--- src/rtl/regfile_writeback_arbiter.sv ---
// Round-robin arbiter sharing the register file's single writeback port among
// PORTCOUNT return-path requesters, with one registered output stage.
module regfile_writeback_arbiter #(
  parameter int DATABITWIDTH    = 16,
  parameter int REGADDRBITWIDTH = 4,
  parameter int PORTCOUNT       = 4,
  parameter int GRANTBITWIDTH   = 2,
  parameter int COUNTBITWIDTH   = 16
) (
  input  logic                                 clk,
  input  logic                                 async_rst_n,
  input  logic                                 clk_en,
  input  logic [PORTCOUNT-1:0]                 Req_Valid,
  input  logic [PORTCOUNT*REGADDRBITWIDTH-1:0] Req_Address,
  input  logic [PORTCOUNT*DATABITWIDTH-1:0]    Req_Data,
  output logic [PORTCOUNT-1:0]                 Req_Ready,
  output logic                                 Mem_Write_En,
  output logic [REGADDRBITWIDTH-1:0]           Mem_Write_Address,
  output logic [DATABITWIDTH-1:0]              Mem_Write_Data,
  output logic [GRANTBITWIDTH-1:0]             Grant_Index,
  output logic                                 Busy,
  output logic [COUNTBITWIDTH-1:0]             Write_Count
);

  localparam logic [GRANTBITWIDTH:0]   PORTCOUNT_W = PORTCOUNT[GRANTBITWIDTH:0];
  localparam logic [GRANTBITWIDTH-1:0] LAST_INDEX  = GRANTBITWIDTH'(PORTCOUNT - 1);
  localparam logic [COUNTBITWIDTH-1:0] COUNT_MAX   = {COUNTBITWIDTH{1'b1}};

  logic [GRANTBITWIDTH-1:0]   rrPointer_r;
  logic                       memWriteEn_r;
  logic [REGADDRBITWIDTH-1:0] memWriteAddress_r;
  logic [DATABITWIDTH-1:0]    memWriteData_r;
  logic [GRANTBITWIDTH-1:0]   grantIndex_r;
  logic [COUNTBITWIDTH-1:0]   writeCount_r;

  logic                       grantFound_s;
  logic [GRANTBITWIDTH-1:0]   grantIdx_s;
  logic [GRANTBITWIDTH:0]     candSum_s;
  logic [GRANTBITWIDTH-1:0]   candIdx_s;
  logic [GRANTBITWIDTH-1:0]   nextPointer_s;
  logic [REGADDRBITWIDTH-1:0] selAddress_s;
  logic [DATABITWIDTH-1:0]    selData_s;
  logic                       transfer_s;
  logic                       selNonZero_s;

  // Round-robin search: first valid requester at or after the pointer, wrapping.
  always_comb begin
    grantFound_s = 1'b0;
    grantIdx_s   = {GRANTBITWIDTH{1'b0}};
    candSum_s    = {(GRANTBITWIDTH+1){1'b0}};
    candIdx_s    = {GRANTBITWIDTH{1'b0}};
    for (int i = 0; i < PORTCOUNT; i++) begin
      candSum_s = {1'b0, rrPointer_r} + i[GRANTBITWIDTH:0];
      if (candSum_s >= PORTCOUNT_W) begin
        candSum_s = candSum_s - PORTCOUNT_W;
      end else begin
        candSum_s = candSum_s;
      end
      candIdx_s = candSum_s[GRANTBITWIDTH-1:0];
      if (!grantFound_s && Req_Valid[candIdx_s]) begin
        grantFound_s = 1'b1;
        grantIdx_s   = candIdx_s;
      end else begin
        grantFound_s = grantFound_s;
      end
    end
  end

  // One-hot ready plus the granted requester's address/data slices.
  always_comb begin
    Req_Ready    = {PORTCOUNT{1'b0}};
    selAddress_s = {REGADDRBITWIDTH{1'b0}};
    selData_s    = {DATABITWIDTH{1'b0}};
    for (int i = 0; i < PORTCOUNT; i++) begin
      if (grantIdx_s == i[GRANTBITWIDTH-1:0]) begin
        Req_Ready[i] = async_rst_n & clk_en & grantFound_s;
        selAddress_s = Req_Address[i*REGADDRBITWIDTH +: REGADDRBITWIDTH];
        selData_s    = Req_Data[i*DATABITWIDTH +: DATABITWIDTH];
      end else begin
        Req_Ready[i] = 1'b0;
      end
    end
  end

  // Pointer successor of the current grant, wrapping modulo PORTCOUNT.
  always_comb begin
    if (grantIdx_s == LAST_INDEX) begin
      nextPointer_s = {GRANTBITWIDTH{1'b0}};
    end else begin
      nextPointer_s = grantIdx_s + {{(GRANTBITWIDTH-1){1'b0}}, 1'b1};
    end
  end

  assign transfer_s   = clk_en & grantFound_s;
  assign selNonZero_s = (selAddress_s != {REGADDRBITWIDTH{1'b0}});

  // Output stage, RR pointer and saturating write counter.
  always_ff @(posedge clk or negedge async_rst_n) begin
    if (!async_rst_n) begin
      rrPointer_r       <= {GRANTBITWIDTH{1'b0}};
      memWriteEn_r      <= 1'b0;
      memWriteAddress_r <= {REGADDRBITWIDTH{1'b0}};
      memWriteData_r    <= {DATABITWIDTH{1'b0}};
      grantIndex_r      <= {GRANTBITWIDTH{1'b0}};
      writeCount_r      <= {COUNTBITWIDTH{1'b0}};
    end else if (transfer_s) begin
      rrPointer_r       <= nextPointer_s;
      memWriteAddress_r <= selAddress_s;
      memWriteData_r    <= selData_s;
      grantIndex_r      <= grantIdx_s;
      // Register 0 is hardwired: accepted but never written or counted.
      memWriteEn_r      <= selNonZero_s;
      if (selNonZero_s && (writeCount_r != COUNT_MAX)) begin
        writeCount_r <= writeCount_r + {{(COUNTBITWIDTH-1){1'b0}}, 1'b1};
      end else begin
        writeCount_r <= writeCount_r;
      end
    end else begin
      memWriteEn_r <= 1'b0;
    end
  end

  assign Mem_Write_En      = memWriteEn_r;
  assign Mem_Write_Address = memWriteAddress_r;
  assign Mem_Write_Data    = memWriteData_r;
  assign Grant_Index       = grantIndex_r;
  assign Write_Count       = writeCount_r;
  assign Busy              = (|Req_Valid) | memWriteEn_r;

endmodule
--- config.mk ---
export PLATFORM = ihp-sg13g2
export DESIGN_NAME = regfile_writeback_arbiter
export DESIGN_NICKNAME = d
export VERILOG_FILES = /design/src/rtl/regfile_writeback_arbiter.sv
export SDC_FILE = /design/constraint.sdc
export NUM_CORES = 1
export LEC_CHECK = 0
export BUFFER_PORTS_ARGS = -buffer_cell sg13g2_buf_2
export CAP_MARGIN = 30
export CORE_UTILIZATION = 48
export CTS_BUF_LIST = sg13g2_buf_4 sg13g2_buf_8
export CTS_CLUSTER_DIAMETER = 200
export DETAILED_ROUTE_END_ITERATION = 6
export PLACE_DENSITY = 0.83
export SLEW_MARGIN = 25
export SYNTH_ARGS = -nofsm -noshare
export SYNTH_HDL_FRONTEND = slang
export SYNTH_SLANG_ARGS = --single-unit
--- constraint.sdc ---
create_clock -name clk -period 2.2 [get_ports clk]
set_clock_uncertainty 0.15 [all_clocks]
set_input_delay 0.11 -clock clk [delete_from_list [all_inputs] [get_ports clk]]
set_output_delay 0.11 -clock clk [all_outputs]
set_load 0.01 [all_outputs]
--- ihp-sg13g2_excerpts/config.mk ---
# From ihp-sg13g2/config.mk (excerpt)
# The design's config.mk overrides what is set with ?=.
export DONT_USE_CELLS += \
sg13g2_lgcp_1 \
sg13g2_sighold \
sg13g2_slgcp_1 \
sg13g2_dfrbp_2
export CORE_MARGIN ?= 17.5
export PLACE_DENSITY ?= 0.65
export MIN_ROUTING_LAYER    ?= Metal2
export MAX_ROUTING_LAYER    ?= Metal5
--- ihp-sg13g2_excerpts/tech.lef ---
# From ihp-sg13g2/lef/sg13g2_tech.lef (excerpt)
LAYER Metal2
  TYPE ROUTING ;
  DIRECTION VERTICAL ;
  PITCH 0.48 ;
  WIDTH 0.20 ;
END Metal2
LAYER Metal3
  TYPE ROUTING ;
  DIRECTION HORIZONTAL ;
  PITCH 0.42 ;
  WIDTH 0.20 ;
END Metal3
LAYER Metal4
  TYPE ROUTING ;
  DIRECTION VERTICAL ;
  PITCH 0.48 ;
  WIDTH 0.20 ;
END Metal4
LAYER Metal5
  TYPE ROUTING ;
  DIRECTION HORIZONTAL ;
  PITCH 0.42 ;
  WIDTH 0.20 ;
END Metal5
# From ihp-sg13g2/lef/sg13g2_stdcell.lef (excerpt)
SITE CoreSite
  CLASS CORE ;
  SIZE 0.48 BY 3.78 ;
END CoreSite
--- ihp-sg13g2_excerpts/setRC.tcl ---
# From ihp-sg13g2/setRC.tcl (excerpt)
# kohm/um and pF/um, for estimates until the routed wires are extracted.
set_layer_rc -layer Metal2 -resistance 2.53519E-03 -capacitance 1.69121E-04
set_layer_rc -layer Metal3 -resistance 1.54329E-03 -capacitance 1.82832E-04
set_layer_rc -layer Metal4 -resistance 6.31424E-04 -capacitance 1.66454E-04
set_layer_rc -layer Metal5 -resistance 6.84051E-04 -capacitance 8.57431E-05
set_wire_rc -signal -resistance 2.07259E-03 -capacitance 1.73072E-04
set_wire_rc -clock -resistance 2.48603E-03 -capacitance 1.44812E-04
--- ihp-sg13g2_excerpts/cells.lib ---
/* An excerpt, not the whole library; the values are those that the flow read. Cells: for some kinds
   of gate, the type with the most total area after synthesis of the first run. It also covers part
   of the worst setup path after layout of the first run. Delay tables are given for some arcs of
   that path. Where several tables fit an arc's edges, the slowest sets its delay; tables that set
   no delay on this path are left out. Everything else is left out. */
/* ihp-sg13g2/lib/sg13g2_stdcell_typ_1p20V_25C.lib */
library (sg13g2_stdcell_typ_1p20V_25C) {
  delay_model : table_lookup;
  capacitive_load_unit (1,pf);
  leakage_power_unit : "1pW";
  time_unit : "1ns";
  voltage_unit : "1V";
  nom_temperature : 25;
  nom_voltage : 1.2;
  operating_conditions (sg13g2_stdcell_typ_1p20V_25C) {
    process : 1;
    temperature : 25;
    voltage : 1.2;
  }
  lu_table_template (TIMING_DELAY_7x7ds1) {
    variable_1 : input_net_transition;
    variable_2 : total_output_net_capacitance;
  }
  cell (sg13g2_dfrbpq_1) {
    area : 48.9888;
    cell_leakage_power : 510.516;
    pin (Q) {
      direction : "output";
      function : "IQ";
    }
    pin (CLK) {
      direction : "input";
      capacitance : 0.00276968;
      rise_capacitance : 0.00296935;
      fall_capacitance : 0.00253673;
    }
    pin (D) {
      direction : "input";
      capacitance : 0.00141962;
      rise_capacitance : 0.00140953;
      fall_capacitance : 0.00142972;
    }
    pin (RESET_B) {
      direction : "input";
      capacitance : 0.00508666;
      rise_capacitance : 0.00509659;
      fall_capacitance : 0.00507838;
    }
    ff (IQ,IQN) {
      clear : "RESET_B'";
      clocked_on : "CLK";
      next_state : "D";
    }
  }
  cell (sg13g2_inv_1) {
    area : 5.4432;
    pin (Y) {
      direction : "output";
      function : "!(A)";
      timing () {
        related_pin : "A";
        timing_sense : negative_unate;
        timing_type : combinational;
        cell_fall (TIMING_DELAY_7x7ds1) {
          index_1 ("0.0186, 0.0966, 0.174, 0.3294, 0.6408, 1.263, 2.5074");
          index_2 ("0.001, 0.0234, 0.039, 0.0648, 0.108, 0.18, 0.3");
          values ( \
            "0.0198838, 0.0721482, 0.106608, 0.163526, 0.258838, 0.417664, 0.68239", \
            "0.0396842, 0.11785, 0.155482, 0.21366, 0.309006, 0.467732, 0.732414", \
            "0.0504068, 0.151895, 0.196172, 0.259858, 0.357974, 0.517016, 0.781368", \
            "0.0639681, 0.20284, 0.259958, 0.33725, 0.447722, 0.613551, 0.87889", \
            "0.0825663, 0.278092, 0.355484, 0.457674, 0.59548, 0.788178, 1.07181", \
            "0.10692, 0.382434, 0.493138, 0.633677, 0.820791, 1.06594, 1.40599", \
            "0.138582, 0.518518, 0.678865, 0.883179, 1.1421, 1.4823, 1.92415" \
          );
        }
      }
    }
    pin (A) {
      direction : "input";
      capacitance : 0.00286745;
      rise_capacitance : 0.0029192;
      fall_capacitance : 0.00281571;
    }
  }
  cell (sg13g2_mux2_1) {
    area : 18.144;
    pin (X) {
      direction : "output";
      function : "(!S*A0)+(S*A1)";
      timing () {
        related_pin : "A1";
        timing_sense : positive_unate;
        timing_type : combinational;
        cell_fall (TIMING_DELAY_7x7ds1) {
          index_1 ("0.0186, 0.0966, 0.174, 0.3294, 0.6408, 1.263, 2.5074");
          index_2 ("0.001, 0.0234, 0.039, 0.0648, 0.108, 0.18, 0.3");
          values ( \
            "0.0969935, 0.171768, 0.209285, 0.267736, 0.364094, 0.52397, 0.790293", \
            "0.128675, 0.204437, 0.242149, 0.300674, 0.397011, 0.557194, 0.823168", \
            "0.152699, 0.230586, 0.268573, 0.327502, 0.423945, 0.58401, 0.850178", \
            "0.188545, 0.271794, 0.310339, 0.370033, 0.467021, 0.627078, 0.893433", \
            "0.239042, 0.332715, 0.372456, 0.432614, 0.529993, 0.690466, 0.957403", \
            "0.306832, 0.41617, 0.459313, 0.521213, 0.618894, 0.779639, 1.04617", \
            "0.400154, 0.532625, 0.581955, 0.649399, 0.748703, 0.910653, 1.17651" \
          );
        }
      }
    }
    pin (A0) {
      direction : "input";
      capacitance : 0.00278055;
      rise_capacitance : 0.00282301;
      fall_capacitance : 0.00273808;
    }
    pin (A1) {
      direction : "input";
      capacitance : 0.00288461;
      rise_capacitance : 0.0029269;
      fall_capacitance : 0.00284232;
    }
    pin (S) {
      direction : "input";
      capacitance : 0.00505031;
      rise_capacitance : 0.00509659;
      fall_capacitance : 0.00500403;
    }
  }
  cell (sg13g2_mux4_1) {
    area : 38.1024;
    cell_leakage_power : 464.975;
    pin (X) {
      direction : "output";
      function : "(A0*(!S0*!S1))+(A1*(S0*!S1))+(A2*(!S0*S1))+(A3*(S0*S1))";
    }
    pin (A0) {
      direction : "input";
      capacitance : 0.0027824;
      rise_capacitance : 0.00282588;
      fall_capacitance : 0.00273892;
    }
    pin (A1) {
      direction : "input";
      capacitance : 0.00275974;
      rise_capacitance : 0.00280055;
      fall_capacitance : 0.00271894;
    }
    pin (A2) {
      direction : "input";
      capacitance : 0.00278105;
      rise_capacitance : 0.0028228;
      fall_capacitance : 0.0027393;
    }
    pin (A3) {
      direction : "input";
      capacitance : 0.00284281;
      rise_capacitance : 0.00288339;
      fall_capacitance : 0.00280222;
    }
    pin (S0) {
      direction : "input";
      capacitance : 0.00824878;
      rise_capacitance : 0.00983066;
      fall_capacitance : 0.0066669;
    }
    pin (S1) {
      direction : "input";
      capacitance : 0.00501805;
      rise_capacitance : 0.0050733;
      fall_capacitance : 0.0049628;
    }
  }
  cell (sg13g2_o21ai_1) {
    area : 9.072;
    pin (Y) {
      direction : "output";
      function : "!((A1+A2)*B1)";
      timing () {
        related_pin : "B1";
        timing_sense : negative_unate;
        timing_type : combinational;
        when : "(!A1 * A2)";
        cell_rise (TIMING_DELAY_7x7ds1) {
          index_1 ("0.0186, 0.0966, 0.174, 0.3294, 0.6408, 1.263, 2.5074");
          index_2 ("0.001, 0.0234, 0.039, 0.0648, 0.108, 0.18, 0.3");
          values ( \
            "0.0262113, 0.103863, 0.156151, 0.242507, 0.386914, 0.627693, 1.0289", \
            "0.049992, 0.147256, 0.200681, 0.287231, 0.43188, 0.672791, 1.0747", \
            "0.0625123, 0.18345, 0.241251, 0.329751, 0.474512, 0.715363, 1.11694", \
            "0.0802571, 0.241576, 0.311932, 0.411152, 0.56194, 0.803997, 1.20556", \
            "0.103777, 0.328262, 0.421662, 0.547293, 0.722422, 0.979961, 1.38616", \
            "0.13537, 0.446501, 0.576663, 0.744918, 0.972709, 1.28196, 1.72688", \
            "0.176977, 0.604649, 0.788552, 1.02673, 1.33513, 1.7471, 2.29607" \
          );
        }
      }
    }
    pin (A1) {
      direction : "input";
      capacitance : 0.00337155;
      rise_capacitance : 0.00346418;
      fall_capacitance : 0.00327892;
    }
    pin (A2) {
      direction : "input";
      capacitance : 0.0033406;
      rise_capacitance : 0.00352754;
      fall_capacitance : 0.00315366;
    }
    pin (B1) {
      direction : "input";
      capacitance : 0.00320963;
      rise_capacitance : 0.00329962;
      fall_capacitance : 0.00311964;
    }
  }
  cell (sg13g2_xor2_1) {
    area : 14.5152;
    cell_leakage_power : 184.817;
    pin (X) {
      direction : "output";
      function : "(A^B)";
    }
    pin (A) {
      direction : "input";
      capacitance : 0.00574527;
      rise_capacitance : 0.00581365;
      fall_capacitance : 0.00567688;
    }
    pin (B) {
      direction : "input";
      capacitance : 0.00513561;
      rise_capacitance : 0.00521677;
      fall_capacitance : 0.00505445;
    }
  }
}
* Use of the excerpt's cells after synthesis of the first run
** Cells by type
- dfrbpq_1 :: count 41, area of all instances 2008.5 um2
- mux4_1 :: count 20, area of all instances 762.0 um2
- mux2_1 :: count 24, area of all instances 435.5 um2
- xor2_1 :: count 10, area of all instances 145.2 um2
- o21ai_1 :: count 3, area of all instances 27.2 um2
- inv_1 :: count 3, area of all instances 16.3 um2
- other types (23) :: count 77, area of all instances 787.4 um2
- all cells :: count 178, area of all instances 4182.2 um2

* Cell delays on the worst setup path of the routed design of the first run
Extracted parasitics: loads include the wires, and delays are computed at the effective capacitance, not at the whole load.
** Launch
- Path type :: register to register
- Launch clock arrival :: 0.2262 ns
** Arcs
- dfrbpq_1 :: arc CLK -> Q, transitions rise -> rise, wire delay to the input 0.0000 ns, slew at the input 0.0440 ns, fanout 4, load capacitance 0.0212 pF, cell delay 0.2273 ns, arrival at the output 0.4536 ns
- inv_1 :: arc A -> Y, transitions rise -> fall, wire delay to the input 0.0001 ns, slew at the input 0.0930 ns, fanout 2, load capacitance 0.0074 pF, cell delay 0.0607 ns, arrival at the output 0.5144 ns
- o21ai_1 :: arc B1 -> Y, transitions fall -> rise, wire delay to the input 0.0000 ns, slew at the input 0.0415 ns, fanout 1, load capacitance 0.0043 pF, cell delay 0.0454 ns, arrival at the output 0.5598 ns
- nor2b_1 :: arc B_N -> Y, transitions rise -> rise, wire delay to the input 0.0000 ns, slew at the input 0.0782 ns, fanout 4, load capacitance 0.0368 pF, cell delay 0.3057 ns, arrival at the output 0.8656 ns
- buf_1 :: arc A -> X, transitions rise -> rise, wire delay to the input 0.0006 ns, slew at the input 0.3132 ns, fanout 6, load capacitance 0.0392 pF, cell delay 0.2433 ns, arrival at the output 1.1095 ns
- buf_1 :: arc A -> X, transitions rise -> rise, wire delay to the input 0.0004 ns, slew at the input 0.1660 ns, fanout 8, load capacitance 0.0603 pF, cell delay 0.2708 ns, arrival at the output 1.3807 ns
- buf_1 :: arc A -> X, transitions rise -> rise, wire delay to the input 0.0015 ns, slew at the input 0.2497 ns, fanout 4, load capacitance 0.0378 pF, cell delay 0.2262 ns, arrival at the output 1.6084 ns
- mux4_1 :: arc S0 -> X, transitions rise -> fall, wire delay to the input 0.0004 ns, slew at the input 0.1601 ns, fanout 1, load capacitance 0.0057 pF, cell delay 0.2721 ns, arrival at the output 1.8808 ns
- mux2_1 :: arc A1 -> X, transitions fall -> fall, wire delay to the input 0.0000 ns, slew at the input 0.0467 ns, fanout 1, load capacitance 0.0018 pF, cell delay 0.1109 ns, arrival at the output 1.9918 ns
** At the end point
- Data arrival time :: 1.9918 ns
- Required time :: 2.1650 ns
- Slack :: 0.1732 ns

==> parameters.txt, run 1 <==
Parameter                              Value

Status
  Result of the run ... complete, no violations

Timing
  FMAX ... 493 MHz
  Min Hold Slack ... 0.0339 ns
  RSZ-0062 raised after global routing ... no
  Final sum of negative setup slack ... 0 ns
  Setup violators final ... 0
  Number of max-fanout violations in the final report ... 0
  Worst slew slack as a fraction of its limit ... 87.5%
  Min Clock Period, post-route ... 2.03 ns
  Transition time at the pin with the least slew margin ... 0.313 ns
  Max-slew violation total from the final report ... 0
  Fin. Hold Viols ... 0
  Final cycle utilization of the critical path ... 92.1%

Routing
  Total wirelength of the detailed-routed design ... 10.2 mm
  Iteration-0 DRC Markers ... 78
  Drt via density ... 5.88
  Vias after detailed routing ... 1965
  Count of antenna-violating nets left after detailed routing ... 0
  Number of design rule violations left after detail routing ... 0
  Average wire per standard cell ... 30.6 µm
  Router iterations before antenna repair ... 4

Logic synthesis
  Xor/xnor cell area share of the yosys netlist ... 4.86%
  Combinational family with the most area after synthesis ... multiplexers
  Multiplexer area fraction after synthesis ... 28.6%
  Share of the synthesized area in compound gates (AO/OA/AOI/OAI) ... 2.08%
  Mapped Avg Cell Area ... 23.5 µm²
  Total of flip-flops plus latches after synthesis ... 41
  Count of unique library cells instantiated by Yosys ... 29
  Simple logic cell fraction of the synthesized area ... 13.3%
  Instance count of the mapped netlist ... 178
  Portion of synthesized cell area occupied by the leading cell type ... 48.0%
  Syn Std Cell Area ... 0.00418 mm²
  Most instantiated flip-flop cell in the synthesis netlist ... sg13g2_dfrbpq_1
  Mapped Nets ... 265
  Top cells by area, synth ... sg13g2_dfrbpq_1, sg13g2_mux4_1, sg13g2_mux2_1
  Sequential-to-total area share from yosys stat ... 48.0%
  Yosys warning count ... 1
  Post-synth top area cell ... sg13g2_dfrbpq_1

Placed design
  Number of instances in the placed design ... 317
  Gpl congestion ... 0.592
  HPWL reported at the end of detailed placement ... 8.71 mm
  Count of buffers inserted at the top-level ports ... 130

Global route
  Wire length of the first global-routing pass ... 15.6 mm
  All-layer global routing usage ... 8.88%
  Remaining global-route overflow ... 0
  Number of global-route vias before repair ... 2145
  Maximum number of pins on one net before global-route repair ... 9
  Number of antenna violations at the first check in global routing ... 0

Floorplanning
  Top-level port count ... 131
  Width of the die ... 128 µm
  Floorplan Core Area ... 0.00840 mm²
  Tap Count ... 0
  Chip Height ... 128 µm
  Die area ... 0.0165 mm²
  Starting density of the core ... 49.8%
  Number of cell rows ... 24

Critical path
  Cell seen most often among critical-path stages ... sg13g2_buf_1
  Slack of the worst reg-to-reg path ... 0.17 ns
  Path depth of the worst reg2reg path ... 8
  Slowest cell on the critical path ... sg13g2_nor2b_1
  Buf/Inv on CP ... 4
  Crit-path max cell delay ... 0.31 ns
  Maximum net fanout on the critical path ... 8
  Kind of end point of the critical path ... register
  Worst setup SP type ... register
  Data required time at the worst endpoint ... 2.16 ns
  Reg-to-Reg Start ... rrPointer_r[1]
  CP Class ... register to register
  Worst R2R End ... Mem_Write_Data[3]
  Family with the most delay on the worst path ... buffers and inverters
  Critical path, cell by cell ... inv_1 > o21ai_1 > nor2b_1 > buf_1 > buf_1 > buf_1 > mux4_1 > mux2_1
  Arr. time, crit path ... 1.99 ns

Clock network
  Number of H-tree levels ... 3
  Root buffer selected by CTS ... sg13g2_buf_4
  Latest clock arrival within the worst-skew pair ... 0.23 ns
  Clock input transition at the sequential cells of the worst setup and hold paths ... 0.04 ns
  CTS Buf Count ... 9
  Number of clock sinks seen by CTS ... 41
  Post CTS Setup Buffer Count ... 0
  Maximum count of clock buffers along a single path ... 2
  Clock tree from TritonCTS ... built

Finish
  Layout Nets ... 416
  Share of cells above drive strength 1 ... 43.1%
  Number of antenna diodes ... 0
  Number of cells in the finished layout apart from fillers ... 334
  Area added between synthesis and finish ... 33.8%

Worst hold path
  Startpoint of the worst hold path ... clk_en
  Hold EP ... Mem_Write_En
  Hold Path Stages ... 3
  Worst hold path class ... primary input to register

Power and ir drop
  Power density over cell area ... 457 mW/mm²
  Static Leak ... 214 nW
  Peak supply drop ... 0.00243 V

Job
  Reported max-cap violation count ... 0
-- sequential cells by signal (all words and copies together) (netlist names) --
name and count:
Grant_Index 2, Mem_Write_Address 4, Mem_Write_Data 16, Mem_Write_En 1
Write_Count 16, rrPointer_r 2
-- worst reg2reg max path: cells and delay by family, from the launching register on --
kind | cells | stage delay, ns
muxes | 2 | 0.38
and+or+nand+nor | 1 | 0.31
DFF | 1 | 0.23
AOI/OAI and AO/OA | 1 | 0.05
buffers and inverters | 4 | 0.80
-- layer usage --
layer	routed length [µm]	track usage (%)	vias up
Metal5	0	0	-
Metal4	187	0	0
Metal3	3970	12.4	39
Metal2	6050	24.6	891
Metal1	-	-	1035
-- logic make-up after synthesis --
kind of cell	Yosys count
AND/OR/NAND/NOR	55
XOR/XNOR	14
flip-flops	41
buffers and inverters	16
AO/OA/AOI/OAI	8
multiplexers	44
-- worst max path at each step --
stage	endpoint	start	depth (start not counted)	slack [ns]
3_5_place_dp	Write_Count[14]	rrPointer_r[1]	8	0.10
3_3_place_gp	Write_Count[14]	rrPointer_r[1]	8	0.20
5_1_grt	Mem_Write_Data[3]	rrPointer_r[1]	8	0.003
4_1_cts	Req_Ready[0]	rrPointer_r[1]	8	0.03
6_report	Mem_Write_Data[3]	rrPointer_r[1]	8	0.17
2_1_floorplan	Write_Count[7]	rrPointer_r[1]	7	0.43
-- through the flow --
| step | instance area [µm²] | util [%] | power, W | worst slack (ns) |
|---|---|---|---|---|
| after floorplan | 4180 | - | 0.00192 | 0.426 |
| after global placement | 5410 | 64.4 | 0.00222 | 0.197 |
| after detailed placement | 5410 | 64.4 | 0.00225 | 0.104 |
| after CTS | 5590 | 66.6 | 0.00258 | 0.0334 |
| after global routing | 5600 | 66.6 | 0.00269 | 0.00253 |
| final | 5600 | 66.6 | 0.00256 | 0.173 |
-- Yosys cell counts, types with 3 or more instances --
| master | number |
|---|---|
| sg13g2_and3_1 | 3 |
| sg13g2_and4_1 | 5 |
| sg13g2_buf_1 | 9 |
| sg13g2_dfrbpq_1 | 41 |
| sg13g2_inv_1 | 3 |
| sg13g2_mux2_1 | 24 |
| sg13g2_mux4_1 | 20 |
| sg13g2_nand2_1 | 8 |
| sg13g2_nand2b_1 | 3 |
| sg13g2_nand3_1 | 5 |
| sg13g2_nand4_1 | 6 |
| sg13g2_nor2_1 | 6 |
| sg13g2_nor2b_1 | 4 |
| sg13g2_nor3_1 | 6 |
| sg13g2_o21ai_1 | 3 |
| sg13g2_xnor2_1 | 4 |
| sg13g2_xor2_1 | 10 |
-- where the power goes --
| group | switching, W | total (W) | internal [W] |
|---|---|---|---|
| Clock | 0.000170 | 0.000330 | 0.000160 |
| Combinational | 0.000328 | 0.000819 | 0.000491 |
| Sequential | 0.000103 | 0.00141 | 0.00130 |
-- cells in the final DEF, fill, tap and decap left out --
master | synthesis | routed
sg13g2_o21ai_1 | 3 | 3
sg13g2_nand4_1 | 6 | 6
sg13g2_mux2_1 | 24 | 24
sg13g2_mux4_1 | 20 | 20
sg13g2_nor3_1 | 6 | 6
sg13g2_nand3_1 | 5 | 5
sg13g2_buf_4 | 2 | 9
sg13g2_nor3_2 | 1 | 1
sg13g2_and2_1 | 2 | 2
sg13g2_nor2_1 | 6 | 6
sg13g2_dfrbpq_1 | 41 | 41
sg13g2_and4_1 | 5 | 5
sg13g2_xor2_1 | 10 | 10
sg13g2_buf_2 | 2 | 132
sg13g2_nor4_1 | 2 | 2
sg13g2_nand2_1 | 8 | 8
sg13g2_a21oi_1 | 2 | 2
sg13g2_nand3b_1 | 1 | 1
sg13g2_inv_1 | 3 | 10
sg13g2_xnor2_1 | 4 | 4
sg13g2_and3_1 | 3 | 3
sg13g2_or4_1 | 1 | 1
sg13g2_nor2b_1 | 4 | 4
sg13g2_nand2b_1 | 3 | 3
sg13g2_a221oi_1 | 2 | 2
sg13g2_a21o_1 | 1 | 1
sg13g2_nor4_2 | 1 | 1
sg13g2_buf_1 | 9 | 20
sg13g2_dlygate4sd3_1 | 0 | 1
sg13g2_nand2_2 | 1 | 1
-- final cells by class --
type,instances,area (µm²)
inverter,3,16.3
fill,407,2810
multi-input combinational,121,2040
sequential,41,2010
timing repair buffer,153,1360
clock buffer,9,131
clock inverter,7,38.1
-- repair_timing --
action	CTS	global route
hold buffers	1	0
hold endpoints to repair	4	0
endpoints found under the setup margin	0	8
resized for setup	0	2
No activity file was read; power rests on OpenSTA's default activity.
==> run 2, diff against run 1 <==
--- a/config.mk
+++ b/config.mk
@@ -11,7 +11,8 @@
 export CTS_BUF_LIST = sg13g2_buf_4 sg13g2_buf_8
 export CTS_CLUSTER_DIAMETER = 200
 export DETAILED_ROUTE_END_ITERATION = 6
-export PLACE_DENSITY = 0.83
+export GPL_ROUTABILITY_DRIVEN = 0
+export PLACE_DENSITY = 0.93
 export SLEW_MARGIN = 25
 export SYNTH_ARGS = -nofsm -noshare
 export SYNTH_HDL_FRONTEND = slang
==> parameters.txt, run 2 (synthesized netlist as in run 1, its figures left out) <==
Parameter                              Value

Critical path
  Slowest cell on the critical path ... sg13g2_buf_1
  Buf/Inv on CP ... 3
  CP Class ... register to register
  Maximum net fanout on the critical path ... 8
  Critical path, cell by cell ... mux2_1 > a221oi_1 > buf_1 > buf_1 > buf_1 > mux4_1 > mux2_1
  Cell seen most often among critical-path stages ... sg13g2_buf_1
  Arr. time, crit path ... 1.99 ns
  Kind of end point of the critical path ... register
  Family with the most delay on the worst path ... buffers and inverters
  Data required time at the worst endpoint ... 2.15 ns
  Crit-path max cell delay ... 0.33 ns
  Worst setup SP type ... register

Timing
  Worst slew slack as a fraction of its limit ... 85.7%
  Min Clock Period, post-route ... 2.04 ns
  Max-slew violation total from the final report ... 0
  PnR worst setup slack ... 0.163 ns
  Fin. Hold Viols ... 0
  Transition time at the pin with the least slew margin ... 0.359 ns
  FMAX ... 491 MHz
  Final sum of negative setup slack ... 0 ns
  Setup violators final ... 0
  RSZ-0062 raised after global routing ... no
  Number of max-fanout violations in the final report ... 0
  Final cycle utilization of the critical path ... 92.6%

Placed design
  HPWL reported at the end of detailed placement ... 9.00 mm
  Area after detailed placement ... 0.00542 mm²
  Count of buffers inserted at the top-level ports ... 130
  Worst Setup Slack post-DPL ... 0.173 ns

Routing
  Drt via density ... 6.21
  Iteration-0 DRC Markers ... 105
  Vias after detailed routing ... 2073
  Average wire per standard cell ... 31.6 µm
  Number of design rule violations left after detail routing ... 0
  Count of antenna-violating nets left after detailed routing ... 0
  Total wirelength of the detailed-routed design ... 10.5 mm
  Router iterations before antenna repair ... 4

Global route
  Remaining global-route overflow ... 0
  Maximum number of pins on one net before global-route repair ... 9
  Number of global-route vias before repair ... 2124
  All-layer global routing usage ... 8.74%
  Wire length of the first global-routing pass ... 15.5 mm
  Number of antenna violations at the first check in global routing ... 0

Floorplanning
  Die area ... 0.0165 mm²
  Chip Height ... 128 µm
  Floorplan Core Area ... 0.00840 mm²
  Top-level port count ... 131
  Starting density of the core ... 49.8%
  Width of the die ... 128 µm
  Number of cell rows ... 24
  Tap Count ... 0

Power and ir drop
  Power density over cell area ... 458 mW/mm²
  Peak supply drop ... 0.00720 V
  Static Leak ... 216 nW

Finish
  Post-Layout Inst Area ... 0.00560 mm²
  Leading cell type in the layout, fill and taps excluded ... sg13g2_buf_2
  Most used cells in the layout excluding fill and tap cells ... sg13g2_buf_2, sg13g2_dfrbpq_1, sg13g2_mux2_1, sg13g2_mux4_1, sg13g2_buf_1
  Share of cells above drive strength 1 ... 43.1%
  Layout Nets ... 416
  Area added between synthesis and finish ... 34.0%
  Number of antenna diodes ... 0

Clock network
  Number of H-tree levels ... 3
  Latest clock arrival within the worst-skew pair ... 0.22 ns
  Maximum count of clock buffers along a single path ... 2
  CTS Buf Count ... 9
  Number of clock sinks seen by CTS ... 41
  # resized after CTS ... 0
  Clock tree from TritonCTS ... built
  Clock input transition at the sequential cells of the worst setup and hold paths ... 0.05 ns
  Root buffer selected by CTS ... sg13g2_buf_4

Status
  Result of the run ... complete, no violations

Worst hold path
  Worst hold path class ... primary input to register

Job
  Reported max-cap violation count ... 0
-- run 2: cell count changes in the layout (fill, tap and decap cells not counted) --
| cell | change |
|---|---|
| sg13g2_buf_2 | -1 |
| sg13g2_buf_4 | +1 |
-- run 2: area by class of cell --
cell class | count | area [µm²]
fillers | 393 | 2800
flip-flops and latches | 41 | 2010
clock buffers | 9 | 131
repair buffers | 153 | 1360
inverters | 3 | 16.3
multi-input cells | 121 | 2040
clock inverters | 7 | 38.1
-- run 2: repair_timing --
action | 4_1_cts | 5_1_grt
endpoints found under the setup margin | 0 | 0
hold buffers | 1 | 0
endpoints found under the hold margin | 3 | 0
setup buffers | 0 | 0
-- run 2: worst min-delay path: cells and delay by family --
kind / cells / cell delay (ns)
simple gates: 2 / 0.21
buf+inv: 1 / 0.06
-- run 2: metal layers --
| metal | track usage, % | routed length, µm |
|---|---|---|
| Metal2 | 24.6 | 6180 |
| Metal3 | 11.8 | 4130 |
| Metal4 | 0.116 | 231 |
| Metal5 | 0 | 0 |
-- run 2: report_power, final --
group          internal [W]  switching, W
Sequential          0.00130      0.000105
Clock              0.000160      0.000168
Combinational      0.000494      0.000337
Total               0.00196      0.000610
-- run 2: path summary, 6_finish.rpt --
kind | from | end | slack (ns) | depth (start not counted)
max | rrPointer_r[1] | Mem_Write_Data[0] | 0.16 | 7
min | clk_en | Mem_Write_En | 0.06 | 3
max reg2reg | rrPointer_r[1] | Mem_Write_Data[0] | 0.16 | 7
min reg2reg | Grant_Index[1] | Grant_Index[1] | 0.14 | 2
max in group asynchronous | async_rst_n | Mem_Write_Data[13] | 1.08 | 4
min in group asynchronous | async_rst_n | Grant_Index[1] | 0.33 | 2
-- run 2: per-stage QoR --
stage,hold WS (ns),instances,power (W),utilization (%)
2_1_floorplan,0.0570,178,0.00192,-
3_3_place_gp,0.123,317,0.00222,64.5
3_5_place_dp,0.131,317,0.00226,64.5
4_1_cts,0.0544,334,0.00258,66.7
5_1_grt,0.0633,334,0.00268,66.7
6_report,0.0629,334,0.00257,66.7
==> run 3, diff against run 2 <==
--- a/config.mk
+++ b/config.mk
@@ -7,6 +7,7 @@
 export LEC_CHECK = 0
 export BUFFER_PORTS_ARGS = -buffer_cell sg13g2_buf_2
 export CAP_MARGIN = 30
+export CORE_MARGIN = 25
 export CORE_UTILIZATION = 48
 export CTS_BUF_LIST = sg13g2_buf_4 sg13g2_buf_8
 export CTS_CLUSTER_DIAMETER = 200
==> parameters.txt, run 3 (synthesized netlist as in run 1, its figures left out) <==
Parameter                              Value

Status
  Result of the run ... complete, no violations

Timing
  PnR worst setup slack ... 0.154 ns
  Worst slew slack as a fraction of its limit ... 88.3%
  Number of max-fanout violations in the final report ... 0
  Min Clock Period, post-route ... 2.05 ns
  Setup violators final ... 0
  RSZ-0062 raised after global routing ... no
  Final sum of negative setup slack ... 0 ns
  Transition time at the pin with the least slew margin ... 0.294 ns
  Max-slew violation total from the final report ... 0
  Final cycle utilization of the critical path ... 93.0%
  Fin. Hold Viols ... 0
  FMAX ... 489 MHz

Routing
  Count of antenna-violating nets left after detailed routing ... 0
  Number of design rule violations left after detail routing ... 0
  Vias after detailed routing ... 1949
  Drt via density ... 5.84
  Average wire per standard cell ... 34.5 µm
  Iteration-0 DRC Markers ... 135
  Total wirelength of the detailed-routed design ... 11.5 mm
  Router iterations before antenna repair ... 4

Clock network
  Root buffer selected by CTS ... sg13g2_buf_4
  Maximum count of clock buffers along a single path ... 2
  Clock tree from TritonCTS ... built
  Number of clock sinks seen by CTS ... 41
  Clock input transition at the sequential cells of the worst setup and hold paths ... 0.04 ns
  CTS Buf Count ... 9
  Number of H-tree levels ... 3
  Latest clock arrival within the worst-skew pair ... 0.22 ns
  Post CTS Setup Buffer Count ... 0

Critical path
  Reg-to-Reg Start ... rrPointer_r[1]
  Kind of end point of the critical path ... register
  CP Class ... register to register
  Critical path, cell by cell ... mux2_1 > a221oi_1 > buf_1 > mux4_1 > nor4_2 > buf_1 > nor3_2 > mux2_1
  Crit path from ... rrPointer_r[1]
  Maximum net fanout on the critical path ... 7
  Crit-path max cell delay ... 0.31 ns
  Data required time at the worst endpoint ... 2.15 ns
  Slowest cell on the critical path ... sg13g2_mux4_1
  Family with the most delay on the worst path ... multiplexers
  Worst setup SP type ... register
  Arr. time, crit path ... 2.00 ns
  Buf/Inv on CP ... 2

Power and ir drop
  Proportion of power drawn by the clock network ... 12.8%
  Power density over cell area ... 459 mW/mm²
  P_int ... 0.00196 W
  Part of the total power dissipated in combinational logic ... 32.5%
  Static Leak ... 216 nW
  Peak supply drop ... 0.00331 V
  Sequential cell fraction of total power ... 54.7%
  Sw Share ... 23.9%
  Switching power total ... 0.000616 W

Placed design
  Count of buffers inserted at the top-level ports ... 130
  Worst Setup Slack post-DPL ... 0.189 ns
  HPWL reported at the end of detailed placement ... 9.97 mm
  Area after detailed placement ... 0.00541 mm²

Floorplanning
  Die area ... 0.0205 mm²
  Number of cell rows ... 24
  Width of the die ... 143 µm
  Floorplan Core Area ... 0.00840 mm²
  Starting density of the core ... 49.8%
  Tap Count ... 0
  Top-level port count ... 131
  Chip Height ... 143 µm

Finish
  Area added between synthesis and finish ... 33.9%
  Post-Layout Inst Area ... 0.00560 mm²
  Number of antenna diodes ... 0
  Layout Nets ... 416
  Leading cell type in the layout, fill and taps excluded ... sg13g2_buf_2
  Filler Cell Count ... 394
  Most used cells in the layout excluding fill and tap cells ... sg13g2_buf_2, sg13g2_dfrbpq_1, sg13g2_mux2_1, sg13g2_mux4_1, sg13g2_buf_1
  Share of cells above drive strength 1 ... 43.4%

Global route
  Wire length of the first global-routing pass ... 16.8 mm
  Maximum number of pins on one net before global-route repair ... 9
  Number of antenna violations at the first check in global routing ... 0
  Number of global-route vias before repair ... 2114
  All-layer global routing usage ... 7.75%
  Remaining global-route overflow ... 0

Worst hold path
  Worst hold path class ... primary input to register
  Startpoint of the worst hold path ... clk_en

Job
  Reported max-cap violation count ... 0
-- run 3: cell types whose count changed in the layout (fill, tap and decap cells not counted) --
cell / before / now
sg13g2_nor2b_2: 0 / 1
sg13g2_nor2b_1: 4 / 3
sg13g2_buf_4: 10 / 9
sg13g2_buf_2: 131 / 132
-- run 3: path summary, 6_finish.rpt --
path,to,slack [ns],depth (start not counted)
max,Write_Count[14],0.15,8
min,Mem_Write_En,0.06,3
max reg2reg,Write_Count[14],0.15,8
min reg2reg,Grant_Index[1],0.14,2
max in group asynchronous,Grant_Index[0],0.84,5
min in group asynchronous,Mem_Write_Data[4],0.33,2
-- run 3: power groups by stage --
| stage | sequential, W | combinational (W) | clock (W) |
|---|---|---|---|
| after detailed placement | 0.00142 | 0.000842 | 0 |
| after floorplan | 0.00144 | 0.000476 | 0 |
| after CTS | 0.00141 | 0.000847 | 0.000332 |
| after global routing | 0.00143 | 0.000903 | 0.000358 |
| final | 0.00141 | 0.000836 | 0.000329 |
| after global placement | 0.00141 | 0.000817 | 0 |
-- run 3: per-layer routing --
| layer | routed length [µm] | global-route usage, % | vias up |
|---|---|---|---|
| Metal1 | - | - | 1032 |
| Metal2 | 6580 | 20.9 | 897 |
| Metal3 | 4860 | 11.3 | 20 |
| Metal4 | 88 | 0.0230 | 0 |
| Metal5 | 0 | 0 | - |
-- run 3: cell type report --
class | instances | area, µm² | area share [%]
repair buffers | 153 | 1360 | 24.3
clock buffers | 9 | 131 | 2.33
clock inverters | 7 | 38.1 | 0.680
inverters | 3 | 16.3 | 0.292
flip-flops and latches | 41 | 2010 | 35.9
multi-input cells | 121 | 2050 | 36.6
-- run 3: worst register-to-register path, stage by stage (launching register included) --
cell,delay [ns]
sg13g2_dfrbpq_1,0.23
sg13g2_mux2_1,0.19
sg13g2_a221oi_1,0.16
sg13g2_buf_1,0.22
sg13g2_mux4_1,0.32
sg13g2_nor4_2,0.22
sg13g2_buf_1,0.22
sg13g2_nor3_2,0.09
sg13g2_mux2_1,0.14
-- run 3: metrics by stage --
step	instances	total power [W]	hold slack, ns	util (%)
2_1_floorplan	178	0.00192	0.0570	-
3_3_place_gp	317	0.00223	0.123	64.4
3_5_place_dp	317	0.00226	0.129	64.4
4_1_cts	334	0.00259	0.0391	66.6
5_1_grt	334	0.00269	0.0445	66.6
6_report	334	0.00257	0.0597	66.6
-- run 3: what timing repair did --
item	4_1_cts	5_1_grt
hold endpoints to repair	2	0
gates resized for setup	0	1
endpoints found under the setup margin	0	1
hold buffers	1	0
